$ cat src/rtl/wb_arb_pkg.sv
// ============================================================================
// Module  : wb_arb_pkg
// Brief   : Shared widths and types for the register-file write-port arbiter.
// Revision: 1.0 - initial release
// ============================================================================
`default_nettype none

package wb_arb_pkg;

  localparam int XLEN   = 32;
  localparam int REG_AW = 5;

  typedef struct packed {
    logic [REG_AW-1:0] rd;
    logic [XLEN-1:0]   wd;
  } wb_req_t;

  typedef struct packed {
    logic    valid;
    logic    killed;
    wb_req_t req;
  } wb_q_entry_t;

  function automatic logic entry_live(input wb_q_entry_t e);
    return e.valid && !e.killed;
  endfunction

endpackage

`default_nettype wire

$ cat src/rtl/wb_req_fifo.sv
// ============================================================================
// Module  : wb_req_fifo
// Brief   : Circular queue of secondary write results with per-entry kill bits
//           and a parallel destination-register compare.
// Revision: 1.0 - initial release
// ============================================================================
`default_nettype none

import wb_arb_pkg::*;

module wb_req_fifo #(
  parameter int DEPTH = 2
) (
  input  logic              clk,
  input  logic              reset,
  input  logic              push_i,
  input  wb_req_t           push_req_i,
  input  logic              push_killed_i,
  input  logic              pop_i,
  input  logic [DEPTH-1:0]  kill_i,
  input  logic [REG_AW-1:0] cmp_rd_i,
  output logic [DEPTH-1:0]  match_o,
  output wb_q_entry_t       head_o,
  output logic              full_o,
  output logic              empty_o,
  output logic              pending_o
);

  localparam int AW = $clog2(DEPTH);

  logic [AW:0]      wr_ptr_q;
  logic [AW:0]      rd_ptr_q;
  wb_q_entry_t      mem_q [DEPTH];
  logic [DEPTH-1:0] w_live;

  // Extra pointer MSB distinguishes full from empty when the indices coincide.
  assign full_o  = (wr_ptr_q[AW] != rd_ptr_q[AW]) &&
                   (wr_ptr_q[AW-1:0] == rd_ptr_q[AW-1:0]);
  assign empty_o = (wr_ptr_q == rd_ptr_q);
  assign head_o  = mem_q[rd_ptr_q[AW-1:0]];

  for (genvar i = 0; i < DEPTH; i++) begin : g_entry
    assign match_o[i] = mem_q[i].valid && (mem_q[i].req.rd == cmp_rd_i);
    assign w_live[i]  = entry_live(mem_q[i]);
  end

  assign pending_o = |w_live;

  always_ff @(posedge clk) begin
    if (reset) begin
      wr_ptr_q <= '0;
      rd_ptr_q <= '0;
      for (int i = 0; i < DEPTH; i++) begin
        mem_q[i] <= '0;
      end
    end else begin
      for (int i = 0; i < DEPTH; i++) begin
        if (kill_i[i]) begin
          mem_q[i].killed <= 1'b1;
        end
      end
      if (pop_i && !empty_o) begin
        mem_q[rd_ptr_q[AW-1:0]].valid <= 1'b0;
        rd_ptr_q <= rd_ptr_q + 1'b1;
      end
      if (push_i && !full_o) begin
        mem_q[wr_ptr_q[AW-1:0]] <= '{valid: 1'b1, killed: push_killed_i, req: push_req_i};
        wr_ptr_q <= wr_ptr_q + 1'b1;
      end
    end
  end

endmodule

`default_nettype wire

$ cat src/rtl/wb_port_arbiter.sv
// ============================================================================
// Module  : wb_port_arbiter
// Brief   : Shares the register-file write port between writeback and a queued
//           secondary result source. Optional starvation guard is enabled by
//           defining WB_ARB_STARVE_GUARD_EN.
// Revision: 1.0 - initial release
// ============================================================================
`default_nettype none

import wb_arb_pkg::*;

module wb_port_arbiter #(
  parameter int DEPTH      = 2,
  parameter int STARVE_MAX = 4
) (
  input  logic              clk,
  input  logic              reset,
  input  logic              p_we,
  input  logic [REG_AW-1:0] p_rd,
  input  logic [XLEN-1:0]   p_wd,
  input  logic              s_valid,
  input  logic [REG_AW-1:0] s_rd,
  input  logic [XLEN-1:0]   s_wd,
  output logic              s_ready,
  output logic              stall,
  output logic              we3,
  output logic [REG_AW-1:0] a3,
  output logic [XLEN-1:0]   wd3,
  output logic              s_pending
);

  typedef logic [$clog2(STARVE_MAX+1)-1:0] starve_cnt_t;

  logic             w_full;
  logic             w_empty;
  logic             w_pending;
  logic [DEPTH-1:0] w_match;
  logic [DEPTH-1:0] w_kill;
  wb_q_entry_t      w_head;
  logic             w_p_req;
  logic             w_head_live;
  logic             w_trip;
  logic             w_pop;
  logic             w_p_grant;
  logic             w_push;
  logic             w_push_killed;

  assign w_p_req     = p_we && (p_rd != '0);
  assign w_head_live = !w_empty && w_head.valid && !w_head.killed;

  always_comb begin
    we3       = 1'b0;
    a3        = '0;
    wd3       = '0;
    stall     = 1'b0;
    w_pop     = 1'b0;
    w_p_grant = 1'b0;
    if (!reset) begin
      if (w_trip) begin
        we3   = 1'b1;
        a3    = w_head.req.rd;
        wd3   = w_head.req.wd;
        stall = 1'b1;
        w_pop = 1'b1;
      end else if (w_p_req) begin
        we3       = 1'b1;
        a3        = p_rd;
        wd3       = p_wd;
        w_p_grant = 1'b1;
      end else if (w_head_live) begin
        we3   = 1'b1;
        a3    = w_head.req.rd;
        wd3   = w_head.req.wd;
        w_pop = 1'b1;
      end else if (!w_empty) begin
        w_pop = 1'b1;
      end
    end
  end

  // Queued results are older than WB, so a P write to the same rd retires them.
  assign w_kill        = w_match & {DEPTH{w_p_grant}};
  assign w_push_killed = w_p_grant && (s_rd == p_rd);
  assign s_ready       = !w_full && !reset;
  assign w_push        = s_valid && s_ready && (s_rd != '0);
  assign s_pending     = w_pending && !reset;

  wb_req_fifo #(
    .DEPTH (DEPTH)
  ) u_fifo (
    .clk           (clk),
    .reset         (reset),
    .push_i        (w_push),
    .push_req_i    ('{rd: s_rd, wd: s_wd}),
    .push_killed_i (w_push_killed),
    .pop_i         (w_pop),
    .kill_i        (w_kill),
    .cmp_rd_i      (p_rd),
    .match_o       (w_match),
    .head_o        (w_head),
    .full_o        (w_full),
    .empty_o       (w_empty),
    .pending_o     (w_pending)
  );

`ifdef WB_ARB_STARVE_GUARD_EN
  localparam starve_cnt_t C_STARVE_MAX = starve_cnt_t'(STARVE_MAX);

  starve_cnt_t starve_q;
  starve_cnt_t starve_d;

  assign w_trip = w_head_live && (starve_q == C_STARVE_MAX) && w_p_req;

  // A live head that is not beaten by P is being granted, so anything else clears.
  always_comb begin
    starve_d = '0;
    if (w_head_live && w_p_grant) begin
      starve_d = (starve_q == C_STARVE_MAX) ? starve_q : starve_q + 1'b1;
    end
  end

  always_ff @(posedge clk) begin
    if (reset) begin
      starve_q <= '0;
    end else begin
      starve_q <= starve_d;
    end
  end
`else
  assign w_trip = 1'b0;
`endif

endmodule

`default_nettype wire

$ cat config.mk
export PLATFORM = ihp-sg13g2
export DESIGN_NAME = wb_port_arbiter
export DESIGN_NICKNAME = d
export VERILOG_FILES = /design/src/rtl/wb_arb_pkg.sv /design/src/rtl/wb_req_fifo.sv /design/src/rtl/wb_port_arbiter.sv
export SDC_FILE = /design/constraint.sdc
export NUM_CORES = 1
export LEC_CHECK = 0
export BUFFER_PORTS_ARGS = -buffer_cell sg13g2_buf_2
export CAP_MARGIN = 20
export CORE_ASPECT_RATIO = 1.25
export CORE_MARGIN = 30
export CORE_UTILIZATION = 48
export CTS_CLUSTER_DIAMETER = 120
export DETAILED_ROUTE_END_ITERATION = 10
export HOLD_SLACK_MARGIN = 0.03
export PLACE_DENSITY = 0.81
export SETUP_SLACK_MARGIN = 0.3
export SLEW_MARGIN = 0
export SYNTH_ARGS = -nofsm -noshare
export SYNTH_HDL_FRONTEND = slang
export SYNTH_SLANG_ARGS = --single-unit
$ cat constraint.sdc
create_clock -name clk -period 1.4 [get_ports clk]
set_input_delay 0.14 -clock clk [delete_from_list [all_inputs] [get_ports clk]]
set_output_delay 0.14 -clock clk [all_outputs]
set_load 0.005 [all_outputs]
* Word-level counts from Yosys, hierarchy flattened
Memories as Yosys holds them, arrays and structs flattened. A register that Yosys moved wholly into a read port is not among the register bits.
Index checks and enable logic that the tools add are counted.
Widths: inputs -> output; s select.
** Operators by class
- Add/sub/neg operators :: 2
- Bitwise operators :: 3
- Equal/unequal tests :: 6
- Muxes and demuxes :: 36
- Reduce and logical (&&, ||, !) cells :: 25
** Operators with widths (number)
- $mux 32 :: 3
- $mux 39 :: 1
- $reduce_or 39->1 :: 1
- $mux 1 :: 28
- $eq 5x5->1 :: 3
- $logic_and 1x1->1 :: 15
- $mux 5 :: 3
- $reduce_bool 5->1 :: 2
- $logic_not 1->1 :: 6
- $add 2x1->2 const B :: 2
- $mux 3 :: 1
- $and 2x2->2 :: 1
- $eq 2x2->1 :: 1
- $or 1x1->1 :: 2
- $reduce_or 2->1 :: 1
- $eq 1x1->1 :: 1
- $ne 1x1->1 :: 1
** Word-level totals
- Memories kept :: 1
- Register bits after elaboration :: 4
- Bits in writable memories :: 78
- Logic and storage cells :: 75
** Memories
- u_fifo.mem_q :: depth 2, width 39, rd ports 3, clocked after memory_dff 1, wr ports 3, RTL line wb_req_fifo.sv:33 : wb_q_entry_t mem_q [DEPTH];

* Depth between registers and ports, before layout
Gate-level depths: netlist (run 1).
- Word-level depth :: 13
- Depth in mapped cells :: 7
- Mapped depth without buffers :: 4

* Modules after synthesis
A second synthesis (run 1) with hierarchy kept.
** Unflattened totals
- Cell total of the unflattened synthesis :: 594
- Area total of the unflattened synthesis :: 9614.5 um^2
** Modules (own cells, without submodules)
- wb_req_fifo :: seq. area each 4066.1 um^2, cells an instance 437, times used 1, area an instance 7602.3 um^2
- wb_port_arbiter :: seq. area each 0.0 um^2, cells an instance 157, times used 1, area an instance 2012.2 um^2

* Least setup slack after synthesis (run 1)
OpenSTA, ideal clock, no wires.
- Path type :: input to output
- Start :: input port p_rd[4]
- End :: output port a3[0]
- Stages :: 7
- Arrival :: 0.897 ns
- Required time :: 1.260 ns
- Path buffers :: 3
- Path slack :: 0.363 ns
- Path through :: buf_8 -> nor4_2 -> a21o_2 -> nand3_1 -> buf_8 -> buf_16 -> o21ai_1
** On the way
- Cells in the longest elaborated chain, start to end :: 4
** Ends and longest elaborated chain
- start: declaration :: RTL line wb_port_arbiter.sv:19 : input logic [REG_AW-1:0] p_rd,
- $reduce_bool 5->1 :: RTL line wb_port_arbiter.sv:48 : assign w_p_req = p_we && (p_rd != '0);
- $logic_and 1x1->1 :: RTL line wb_port_arbiter.sv:48
- $mux 5 :: RTL line wb_port_arbiter.sv:65 : end else if (w_p_req) begin
- $mux 5 :: RTL line wb_port_arbiter.sv:58 : if (!reset) begin
- end: declaration :: RTL line wb_port_arbiter.sv:27 : output logic [REG_AW-1:0] a3,
No other way between the ends.

==> metrics.txt, run 1 <==
status=complete, but fails checks; violated checks=fanout limit, setup timing; routability cong.=~0.53; CTS tree=built; dpl cells=754; most frequent cells in the layout=134 x buf_2, 83 x tiehi, 78 x dfrbpq_1; leak pwr=0.421 uW; first-pass GRT wire length=32.0 mm; CTS sink count=83; maximum clock rate=667 MHz; Rel. slew slack=90.4%; later-pin clock latency in the skew report=around 0.29 ns; Routed WL per cell=approximately 26 um; die area=38000 um2; Via density=roughly 5.5; clk root buf=buf_8; share of cells above drive strength 1=27.8%; Vias=4688; Synth Cell Area=~8700 um2; die height=211 um; Syn Area/Cell=between 15 and 20 um2; commonest non-fill, non-tap cell in the layout=buf_2; 1st-iter DRT viols=390; Tapcells=0; H-tree Lvls=4; fin util=73.1%; pre-CTS setup slack=about 0.034 ns; Antenna Cells=0; PD cells=between 500 and 600 nW/um2; residual DRC count=0; RSZ-0062 raised after global routing=true; DRT Wirelength=21.8 mm; initial antenna violation count=0; pins over their fanout limit=1; CP Data Arrival Time=1.36 ns; required time of the worst setup path=between 1 and 1.5 ns; number of CTS-inserted buffers=17; # setup viols final=32; largest area contributor in the netlist=dfrbpq_1; Tmin final=1.50 ns; CP Capture Type=output port; total grt overflow=0; Horiz. Die Dim=181 um; setup TNS=-1.06 ns; number of global-route vias before repair=4587; Port Buffers=117; Initial Utilization=approximately 49%; # rows=39; # nets final=913; final hold viol count=0; largest buffer count on any clock path=2; Final Slew Violations=0; pin count of the biggest net entering global routing=17; clk_skew=approximately 0.0032 ns; Min-Delay Path Class=in2reg; Layout area overhead=48.3%; Syn Inst Count=538; DP HPWL=15.8 mm; Final Worst Setup Slack=-0.0986 ns; Core Box Area=17700 um2; IO Count=119; worst slew pin tran=0.240 ns; worst hold slack=0.0404 ns; GRT Util Overall=7.35%; Reg clk slew, reported paths=about 0.030 ns; 1st-pass router iterations=4; Worst Path Max Fanout=8; count of different cell masters after synthesis=30; max-cap viol count=0; Yosys reg bits=83; antenna-violating nets left=0; final worst path period share=107%; Startpoint Class=register; IR drop worst, VDD=6840 uV; Post-synth top flop=dfrbpq_1; Synth warnings=1; biggest area contributors in the synthesized netlist=dfrbpq_1 47%, nand2_1 9.3%, mux2_1 7.9%; post-synthesis sequential area ratio=46.6%; top cell type's share of synthesized area=46.6%; Finished Layout Cells=about 850; CP Class=reg2out
## worst max-delay path: stages (launching register included)
cell and delay (ns):
dfrbpq_1 0.18, nand2b_2 0.11, o21ai_1 0.14, nand3_1 0.10, buf_4 0.11, buf_16 0.08, buf_16 0.07, o21ai_1 0.13
buf_2 0.13
## cells in the mapped netlist, types with 7 or more instances
library cell / instances
o21ai_1: 76
xor2_1: 12
inv_1: 8
mux2_1: 38
nand2_1: 112
xnor2_1: 7
buf_2: 13
dfrbpq_1: 83
buf_1: 17
buf_8: 9
a21oi_1: 45
nor2b_1: 76
## routing by layer
| layer | vias to the layer above | part of all wire [%] | routed length (um) | GRT usage (%) |
|---|---|---|---|---|
| Metal1 | 2378 | - | - | - |
| Metal2 | 2133 | 60 | 13100 | 21.1 |
| Metal3 | 175 | 35 | 7600 | 9.40 |
| Metal4 | 2 | 5.2 | 1140 | 0.254 |
| Metal5 | - | 0.018 | 4 | 0 |
## report_power, final
group	internal, uW	switching, uW	total [uW]
clock network	1740	784	2520
registers	3390	51.6	3450
logic	479	363	842
## cell type report
type / instances / area (um2)
inverters: 8 / 43.5
repair buffers: 242 / 3270
clock buffers: 17 / 749
clock inverters: 13 / 70.8
flip-flops and latches: 83 / 4080
tie cells: 84 / 610
fillers: 752 / 4770
multi-input cells: 399 / 4100
## through the flow
stage | instance area (um2) | total power [uW]
5_1_grt | 12900 | 7000
6_report | 12900 | 6810
4_1_cts | 12100 | 6710
3_5_place_dp | 10300 | 4080
2_1_floorplan | 9310 | 3870
3_3_place_gp | 10300 | 4050
## what timing repair did
item | CTS | global route
endpoints found under the setup margin | 105 | 113
hold buffers | 31 | 2
setup buffers | 22 | 7
pin swaps | 35 | 22
endpoints found under the hold margin | 32 | 2
gates resized for setup | 52 | 87
## final timing paths
kind,start,to,slack (ns),depth (start not counted)
max,u_fifo.mem_q[0][37]$_DFFE_PP_,wd3[11],-0.1,8
min,s_rd[0],u_fifo.mem_q[1][32]$_DFFE_PP_,0.04,3
max reg2reg,u_fifo.wr_ptr_q[1]$_SDFFE_PP0P_,u_fifo.mem_q[1][33]$_DFFE_PP_,0.23,8
min reg2reg,u_fifo.mem_q[1][14]$_DFFE_PP_,u_fifo.mem_q[1][14]$_DFFE_PP_,0.30,2
## state kept, by name, indices dropped and copies added (netlist names), named ones only
name             flops
u_fifo.mem_q        78
u_fifo.rd_ptr_q      2
u_fifo.wr_ptr_q      2
## cell families (layout without fill, tap and decap cells)
kind of cell	count (synthesis)	in the layout	share of synthesized area, %
other	2	84	0.167
XOR/XNOR	19	19	3.16
AND/OR/NAND/NOR	209	209	19.8
multiplexers	38	38	7.91
buffers and inverters	54	280	7.93
flip-flops	83	83	46.6
AO/OA/AOI/OAI	133	133	14.3
Power figures use the tool's default switching activity.
==> inputs of run 2 (changes only) <==
CORE_UTILIZATION = 55   (was 48)
PLACE_DENSITY = 0.9   (was 0.81)
==> run 2 against run 1 <==
Compared with the run above:
- the flow still finishes with violations (fanout limit, setup timing)
- critical path depth did not move
- critical path type unchanged
- flip-flop and latch count did not move
- sequential share of layout area fell by 1.4 points
- clock power rose by 4%
- non-clock buffer count rose by 30
- largest cell class unchanged
- setup slack got worse by 0.17 ns
- hold slack improved by 0.025 ns
- combinational power rose by 17%
- sequential power barely moved
- cell count rose by 3.5%
==> metrics.txt, run 2 (synthesized netlist as in run 1, its figures left out) <==
status=complete, but fails checks; violated checks=fanout limit, setup timing; die area=34600 um2 (-8.9%); IR drop worst, VDD=8010 uV (+17%); Crit path largest cell delay=0.19 ns (about the same); die height=201 um (-4.7%); RSZ-0062 raised after global routing=true; IO Count=119 (unchanged); Final Slew Violations=0 (unchanged); clk_skew=0.00330 ns (+0.000119 ns); Routed WL per cell=36.9 um (+43%); largest buffer count on any clock path=2 (unchanged); CP Data Arrival Time=1.52 ns (+0.16 ns); max reg flops=78 (unchanged); # setup viols final=40 (+25%); worst slew pin tran=0.318 ns (+0.0789 ns); Design Area, Final=13500 um2 (+4.8%); Metal3 wire length=10.9 mm (+43%); PD cells=521 nW/um2 (-1.1%); crit path cell chain=nand2b_1, o21ai_1, nand3_1, buf_4, buf_16, buf_16, o21ai_1, buf_2; pre-CTS setup slack=-0.0399 ns (-0.0738 ns); final hold viol count=0 (unchanged); 1st-iter DRT viols=624 (+60%); # nets final=943 (+3.3%); CTS sink count=83 (unchanged); Rel. slew slack=87.3% (-3.1 points); Port Buffers=117 (unchanged); dpl cells=755 (+0.13%); clk root buf=buf_8; Final Worst Setup Slack=-0.264 ns (-0.166 ns); Vias=5854 (+25%); Initial Utilization=55.5% (+6.2 points); pin count of the biggest net entering global routing=17 (unchanged); maximum clock rate=601 MHz (-10%); fill count=420 (-44%); required time of the worst setup path=1.26 ns (about the same); number of CTS-inserted buffers=17 (unchanged); Tapcells=0 (unchanged); Finished Layout Cells=876 (+3.5%); CP Class=reg2out; fin util=86.2% (+13 points); Critical Path Slowest Stage Cell=dfrbpq_2; Min-Delay Path Class=in2reg; GRT Util Overall=10.2% (+2.9 points); DP HPWL=16.0 mm (+0.94%); Layout area overhead=55.4%; Tmin final=1.66 ns (+0.166 ns); Metal4 WL=5.40 mm (+370%); area of the multi-input gates=4120 um2 (+0.27%); R2R depth=11 (+3); DRT Wirelength=32.3 mm (+48%); Reg clk slew, reported paths=0.03 ns (about the same); Via density=6.68 (+21%); residual DRC count=0 (unchanged); Antenna Cells=0 (unchanged); share of cells above drive strength 1=28.4% (+0.65 points); CTS tree=built; leak pwr=0.301 uW (-28%); Worst Hold Depth=3 (unchanged); later-pin clock latency in the skew report=0.30 ns (about the same); CP Capture Type=output port; # rows=37 (-5.1%); routed length on Metal2=16.0 mm (+22%); Top Registers=u_fifo.mem_q x78, u_fifo.rd_ptr_q x2, u_fifo.wr_ptr_q x2; total grt overflow=0 (unchanged); max-cap viol count=0 (unchanged); Biggest register=u_fifo.mem_q; first-pass GRT wire length=38.7 mm (+21%); final worst path period share=119% (+12 points); Horiz. Die Dim=173 um (-4.4%); initial antenna violation count=0 (unchanged); commonest non-fill, non-tap cell in the layout=buf_2; H-tree Lvls=4 (unchanged); Worst Path Max Fanout=8 (unchanged); Core Box Area=15700 um2 (-11%); Storage cell area=4080 um2 (about the same); pins over their fanout limit=1 (unchanged); Area after DPL=10200 um2 (-0.42%); routability cong.=0.530 (-0.73%); 1st-pass router iterations=4 (unchanged); most frequent cells in the layout=135 x buf_2, 83 x tiehi, 77 x dfrbpq_1; antenna-violating nets left=0 (unchanged); number of global-route vias before repair=5176 (+13%); Startpoint Class=register
run 2: final timing paths:
path,start,slack (ns),to
max,u_fifo.mem_q[0][37]$_DFFE_PP_,-0.26,wd3[1]
min reg2reg,u_fifo.mem_q[1][7]$_DFFE_PP_,0.32,u_fifo.mem_q[1][7]$_DFFE_PP_
min,s_rd[3],0.07,u_fifo.mem_q[1][35]$_DFFE_PP_
max reg2reg,u_fifo.wr_ptr_q[1]$_SDFFE_PP0P_,-0.03,u_fifo.mem_q[0][37]$_DFFE_PP_
run 2: final cells by class:
| class | count | share of cell area, % |
|---|---|---|
| Timing Repair Buffer | 272 | 28.6 |
| Clock buffer | 17 | 5.53 |
| Multi-Input combinational cell | 399 | 30.4 |
| Inverter | 8 | 0.322 |
| Tie cell | 84 | 4.50 |
| Sequential cell | 83 | 30.1 |
| Clock inverter | 13 | 0.523 |
run 2: layer usage:
metal,GRT usage [%],up-vias,part of all wire (%)
Metal1,-,2447,-
Metal2,29.1,2820,49
Metal3,12.0,575,34
Metal4,1.89,12,17
Metal5,0,-,0.16
run 2: what timing repair did:
action,4_1_cts,5_1_grt
gates resized for setup,111,67
setup buffers,46,12
pin swaps,63,28
setup endpoints to repair,111,122
hold buffers,32,1
hold endpoints to repair,34,1
run 2: worst max-delay path, delay by kind of cell (launching register included):
family / cells / cell delay (ns)
AO/OA/AOI/OAI: 2 / 0.33
buffers and inverters: 4 / 0.43
flip-flops: 1 / 0.19
AND/OR/NAND/NOR: 2 / 0.27
run 2: power by group:
| group | internal (uW) | total, uW | switching, uW |
|---|---|---|---|
| Clock | 1740 | 2610 | 870 |
| Sequential | 3390 | 3460 | 66.7 |
| Combinational | 524 | 989 | 465 |
run 2: through the flow:
stage | setup TNS (ns) | power, uW | hold slack, ns
final | -7.73 | 7060 | 0.0655
after global placement | 0 | 4050 | 0.287
after global routing | -10.55 | 7210 | 0.0418
after detailed placement | -0.200 | 4070 | 0.292
after floorplan | 0 | 3870 | 0.236
after CTS | -2.91 | 6790 | 0.0301
==> inputs of run 3 (changes only) <==
CELL_PAD_IN_SITES_DETAIL_PLACEMENT = 0   (was default)
CELL_PAD_IN_SITES_GLOBAL_PLACEMENT = 1   (was default)
CORE_UTILIZATION = 43   (was 55)
PLACE_DENSITY = 0.89   (was 0.9)
==> run 3 against run 2 <==
Compared with the run above:
- the run still ends with fanout limit, setup timing unresolved
- sequential power is essentially flat
- first-iteration DRC count shrank 69%
- via count shrank 22%
- critical path depth is the same
- critical path type unchanged
- critical endpoint is now wd3[26]
- largest power group unchanged
==> metrics.txt, run 3 (synthesized netlist as in run 1, its figures left out) <==
IO Count=119 (unchanged); H-tree Lvls=4 (unchanged); Min-Delay Path Class=in2reg; Worst Setup SP=u_fifo.wr_ptr_q[0]$_SDFFE_PP0P_; clk_skew=0.00690 ns (+0.00360 ns); dpl cells=755 (unchanged); die height=219 um (+9.2%); Reg clk slew, reported paths=0.03 ns (about the same); maximum clock rate=673 MHz (+12%); Layout area overhead=53.7%; 1st-pass router iterations=4 (unchanged); RSZ-0062 raised after global routing=true; antenna-violating nets left=0 (unchanged); clk root buf=buf_8; # nets final=932 (-1.2%); pins over their fanout limit=1 (unchanged); Worst Hold Depth=3 (unchanged); number of global-route vias before repair=4618 (-11%); R2R depth=7 (-4); Startpoint Class=register; leak pwr=0.553 uW (+84%); Net Sw Frac=17.8% (-2.1 points); pin count of the biggest net entering global routing=17 (unchanged); final hold viol count=0 (unchanged); Internal=5650 uW (-0.11%); GRT Util Overall=6.82% (-3.4 points); worst slew pin tran=0.237 ns (-0.0814 ns); Core Box Area=20100 um2 (+28%); combinational share of power=13.0% (-1.0 points); required time of the worst setup path=1.26 ns (about the same); CTS sink count=83 (unchanged); IR drop worst, VDD=29300 uV (+270%); Rel. slew slack=90.5% (+3.2 points); Via density=5.29 (-21%); residual DRC count=0 (unchanged); CP Class=reg2out; max reg flops=78 (unchanged); Storage cell area=4080 um2 (unchanged); # rows=42 (+14%); share of power burned in registers=50.1% (+1.1 points); Antenna Cells=0 (unchanged); DRT Wirelength=22.4 mm (-31%); reg2reg end=u_fifo.wr_ptr_q[1]$_SDFFE_PP0P_; max-cap viol count=0 (unchanged); most frequent cells in the layout=127 x buf_2, 83 x tiehi, 77 x dfrbpq_1; final worst path period share=106% (-13 points); violated checks=fanout limit, setup timing; status=complete, but fails checks; commonest non-fill, non-tap cell in the layout=buf_2; initial antenna violation count=0 (unchanged); Initial Utilization=43.3% (-12 points); area of the multi-input gates=4100 um2 (-0.49%); largest buffer count on any clock path=2 (unchanged); first-pass GRT wire length=31.9 mm (-18%); 1st-iter DRT viols=196 (-69%); Tmin final=1.49 ns (-0.179 ns); CTS tree=built; Horiz. Die Dim=187 um (+8.5%); setup TNS=-2.09 ns (+5.64 ns); DP HPWL=16.0 mm (about the same); Routed WL per cell=25.9 um (-30%); PD cells=513 nW/um2 (-1.5%); Biggest register=u_fifo.mem_q; fill count=935 (+120%); die area=41100 um2 (+19%); CP Capture Type=output port; total grt overflow=0 (unchanged); Top Registers=u_fifo.mem_q x78, u_fifo.rd_ptr_q x2, u_fifo.wr_ptr_q x2; Port Buffers=117 (unchanged); later-pin clock latency in the skew report=0.30 ns (about the same); Final Slew Violations=0 (unchanged); # setup viols final=38 (-5.0%); sw power=1220 uW (-13%); CP Data Arrival Time=1.35 ns (-0.17 ns); routability cong.=0.539 (+1.7%); share of cells above drive strength 1=28.2% (-0.22 points); clock share of power=36.9% (about the same); Vias=4576 (-22%); flop2flop setup slack=0.21 ns (+0.24 ns); fin util=66.6% (-20 points); Finished Layout Cells=865 (-1.3%); Worst setup endpoint=wd3[26]; reg2reg start=u_fifo.wr_ptr_q[1]$_SDFFE_PP0P_; Worst Path Max Fanout=6 (-2); Tapcells=0 (unchanged); Final Worst Setup Slack=-0.0856 ns (+0.179 ns); number of CTS-inserted buffers=17 (unchanged)
[run 3: cell count changes in the layout (fill, tap and decap cells not counted), moves of 4 or more]
| cell | previous run | this run |
|---|---|---|
| buf_16 | 47 | 43 |
| buf_1 | 61 | 51 |
| buf_8 | 11 | 15 |
| buf_2 | 135 | 127 |
| buf_4 | 2 | 8 |
[run 3: worst min path at each step]
stage | start | to | slack [ns]
finish | s_rd[0] | u_fifo.mem_q[1][32]$_DFFE_PP_ | 0.05
global placement | u_fifo.mem_q[1][5]$_DFFE_PP_ | u_fifo.mem_q[1][5]$_DFFE_PP_ | 0.29
CTS | s_rd[3] | u_fifo.mem_q[1][35]$_DFFE_PP_ | 0.03
global route | s_rd[0] | u_fifo.mem_q[1][32]$_DFFE_PP_ | 0.04
detailed placement | u_fifo.mem_q[1][10]$_DFFE_PP_ | u_fifo.mem_q[1][10]$_DFFE_PP_ | 0.29
floorplan | s_wd[0] | u_fifo.mem_q[1][0]$_DFFE_PP_ | 0.24
[run 3: area by class of cell]
cell class	instances	share of cell area [%]
Clock inverter	13	0.528
Sequential cell	83	30.4
Tie cell	84	4.55
Multi-Input combinational cell	399	30.6
Timing Repair Buffer	261	28.0
Inverter	8	0.339
Clock buffer	17	5.59
[run 3: layer usage]
layer / wire, um / part of all wire, % / GRT usage, %
Metal2: 13100 / 58 / 18.9
Metal3: 8510 / 38 / 9.41
Metal4: 828 / 3.7 / 0.0965
Metal5: 0 / 0 / 0
[run 3: power by group through the flow]
stage	Combinational [uW]	Sequential (uW)	Clock [uW]
after floorplan	417	3450	0
after global placement	601	3470	0
after detailed placement	614	3470	0
after CTS	752	3440	2570
after global routing	960	3450	2670
final	892	3450	2540
[run 3: metrics by stage]
| step | hold WS [ns] | instance area, um2 | total power, uW | worst slack [ns] |
|---|---|---|---|---|
| after floorplan | 0.236 | 9310 | 3870 | 0.363 |
| after global placement | 0.288 | 10300 | 4070 | 0.0929 |
| after detailed placement | 0.290 | 10300 | 4080 | 0.0235 |
| after CTS | 0.0328 | 12400 | 6770 | -0.0422 |
| after global routing | 0.0438 | 13400 | 7090 | -0.183 |
| final | 0.0521 | 13400 | 6870 | -0.0856 |
[run 3: timing repair]
action / in CTS / in global routing
hold endpoints to repair: 44 / 1
setup buffers: 22 / 24
pin swaps: 52 / 38
gates resized for setup: 80 / 83
setup endpoints to repair: 106 / 105
hold buffers: 33 / 1
[run 3: worst max-delay path, cell delays in order, from the launching register on]
cell and delay [ns]:
dfrbpq_2 0.20, xnor2_1 0.13, a21oi_2 0.10, nand3_1 0.12, buf_4 0.13, buf_16 0.09
buf_1 0.07, o21ai_1 0.10, buf_2 0.11
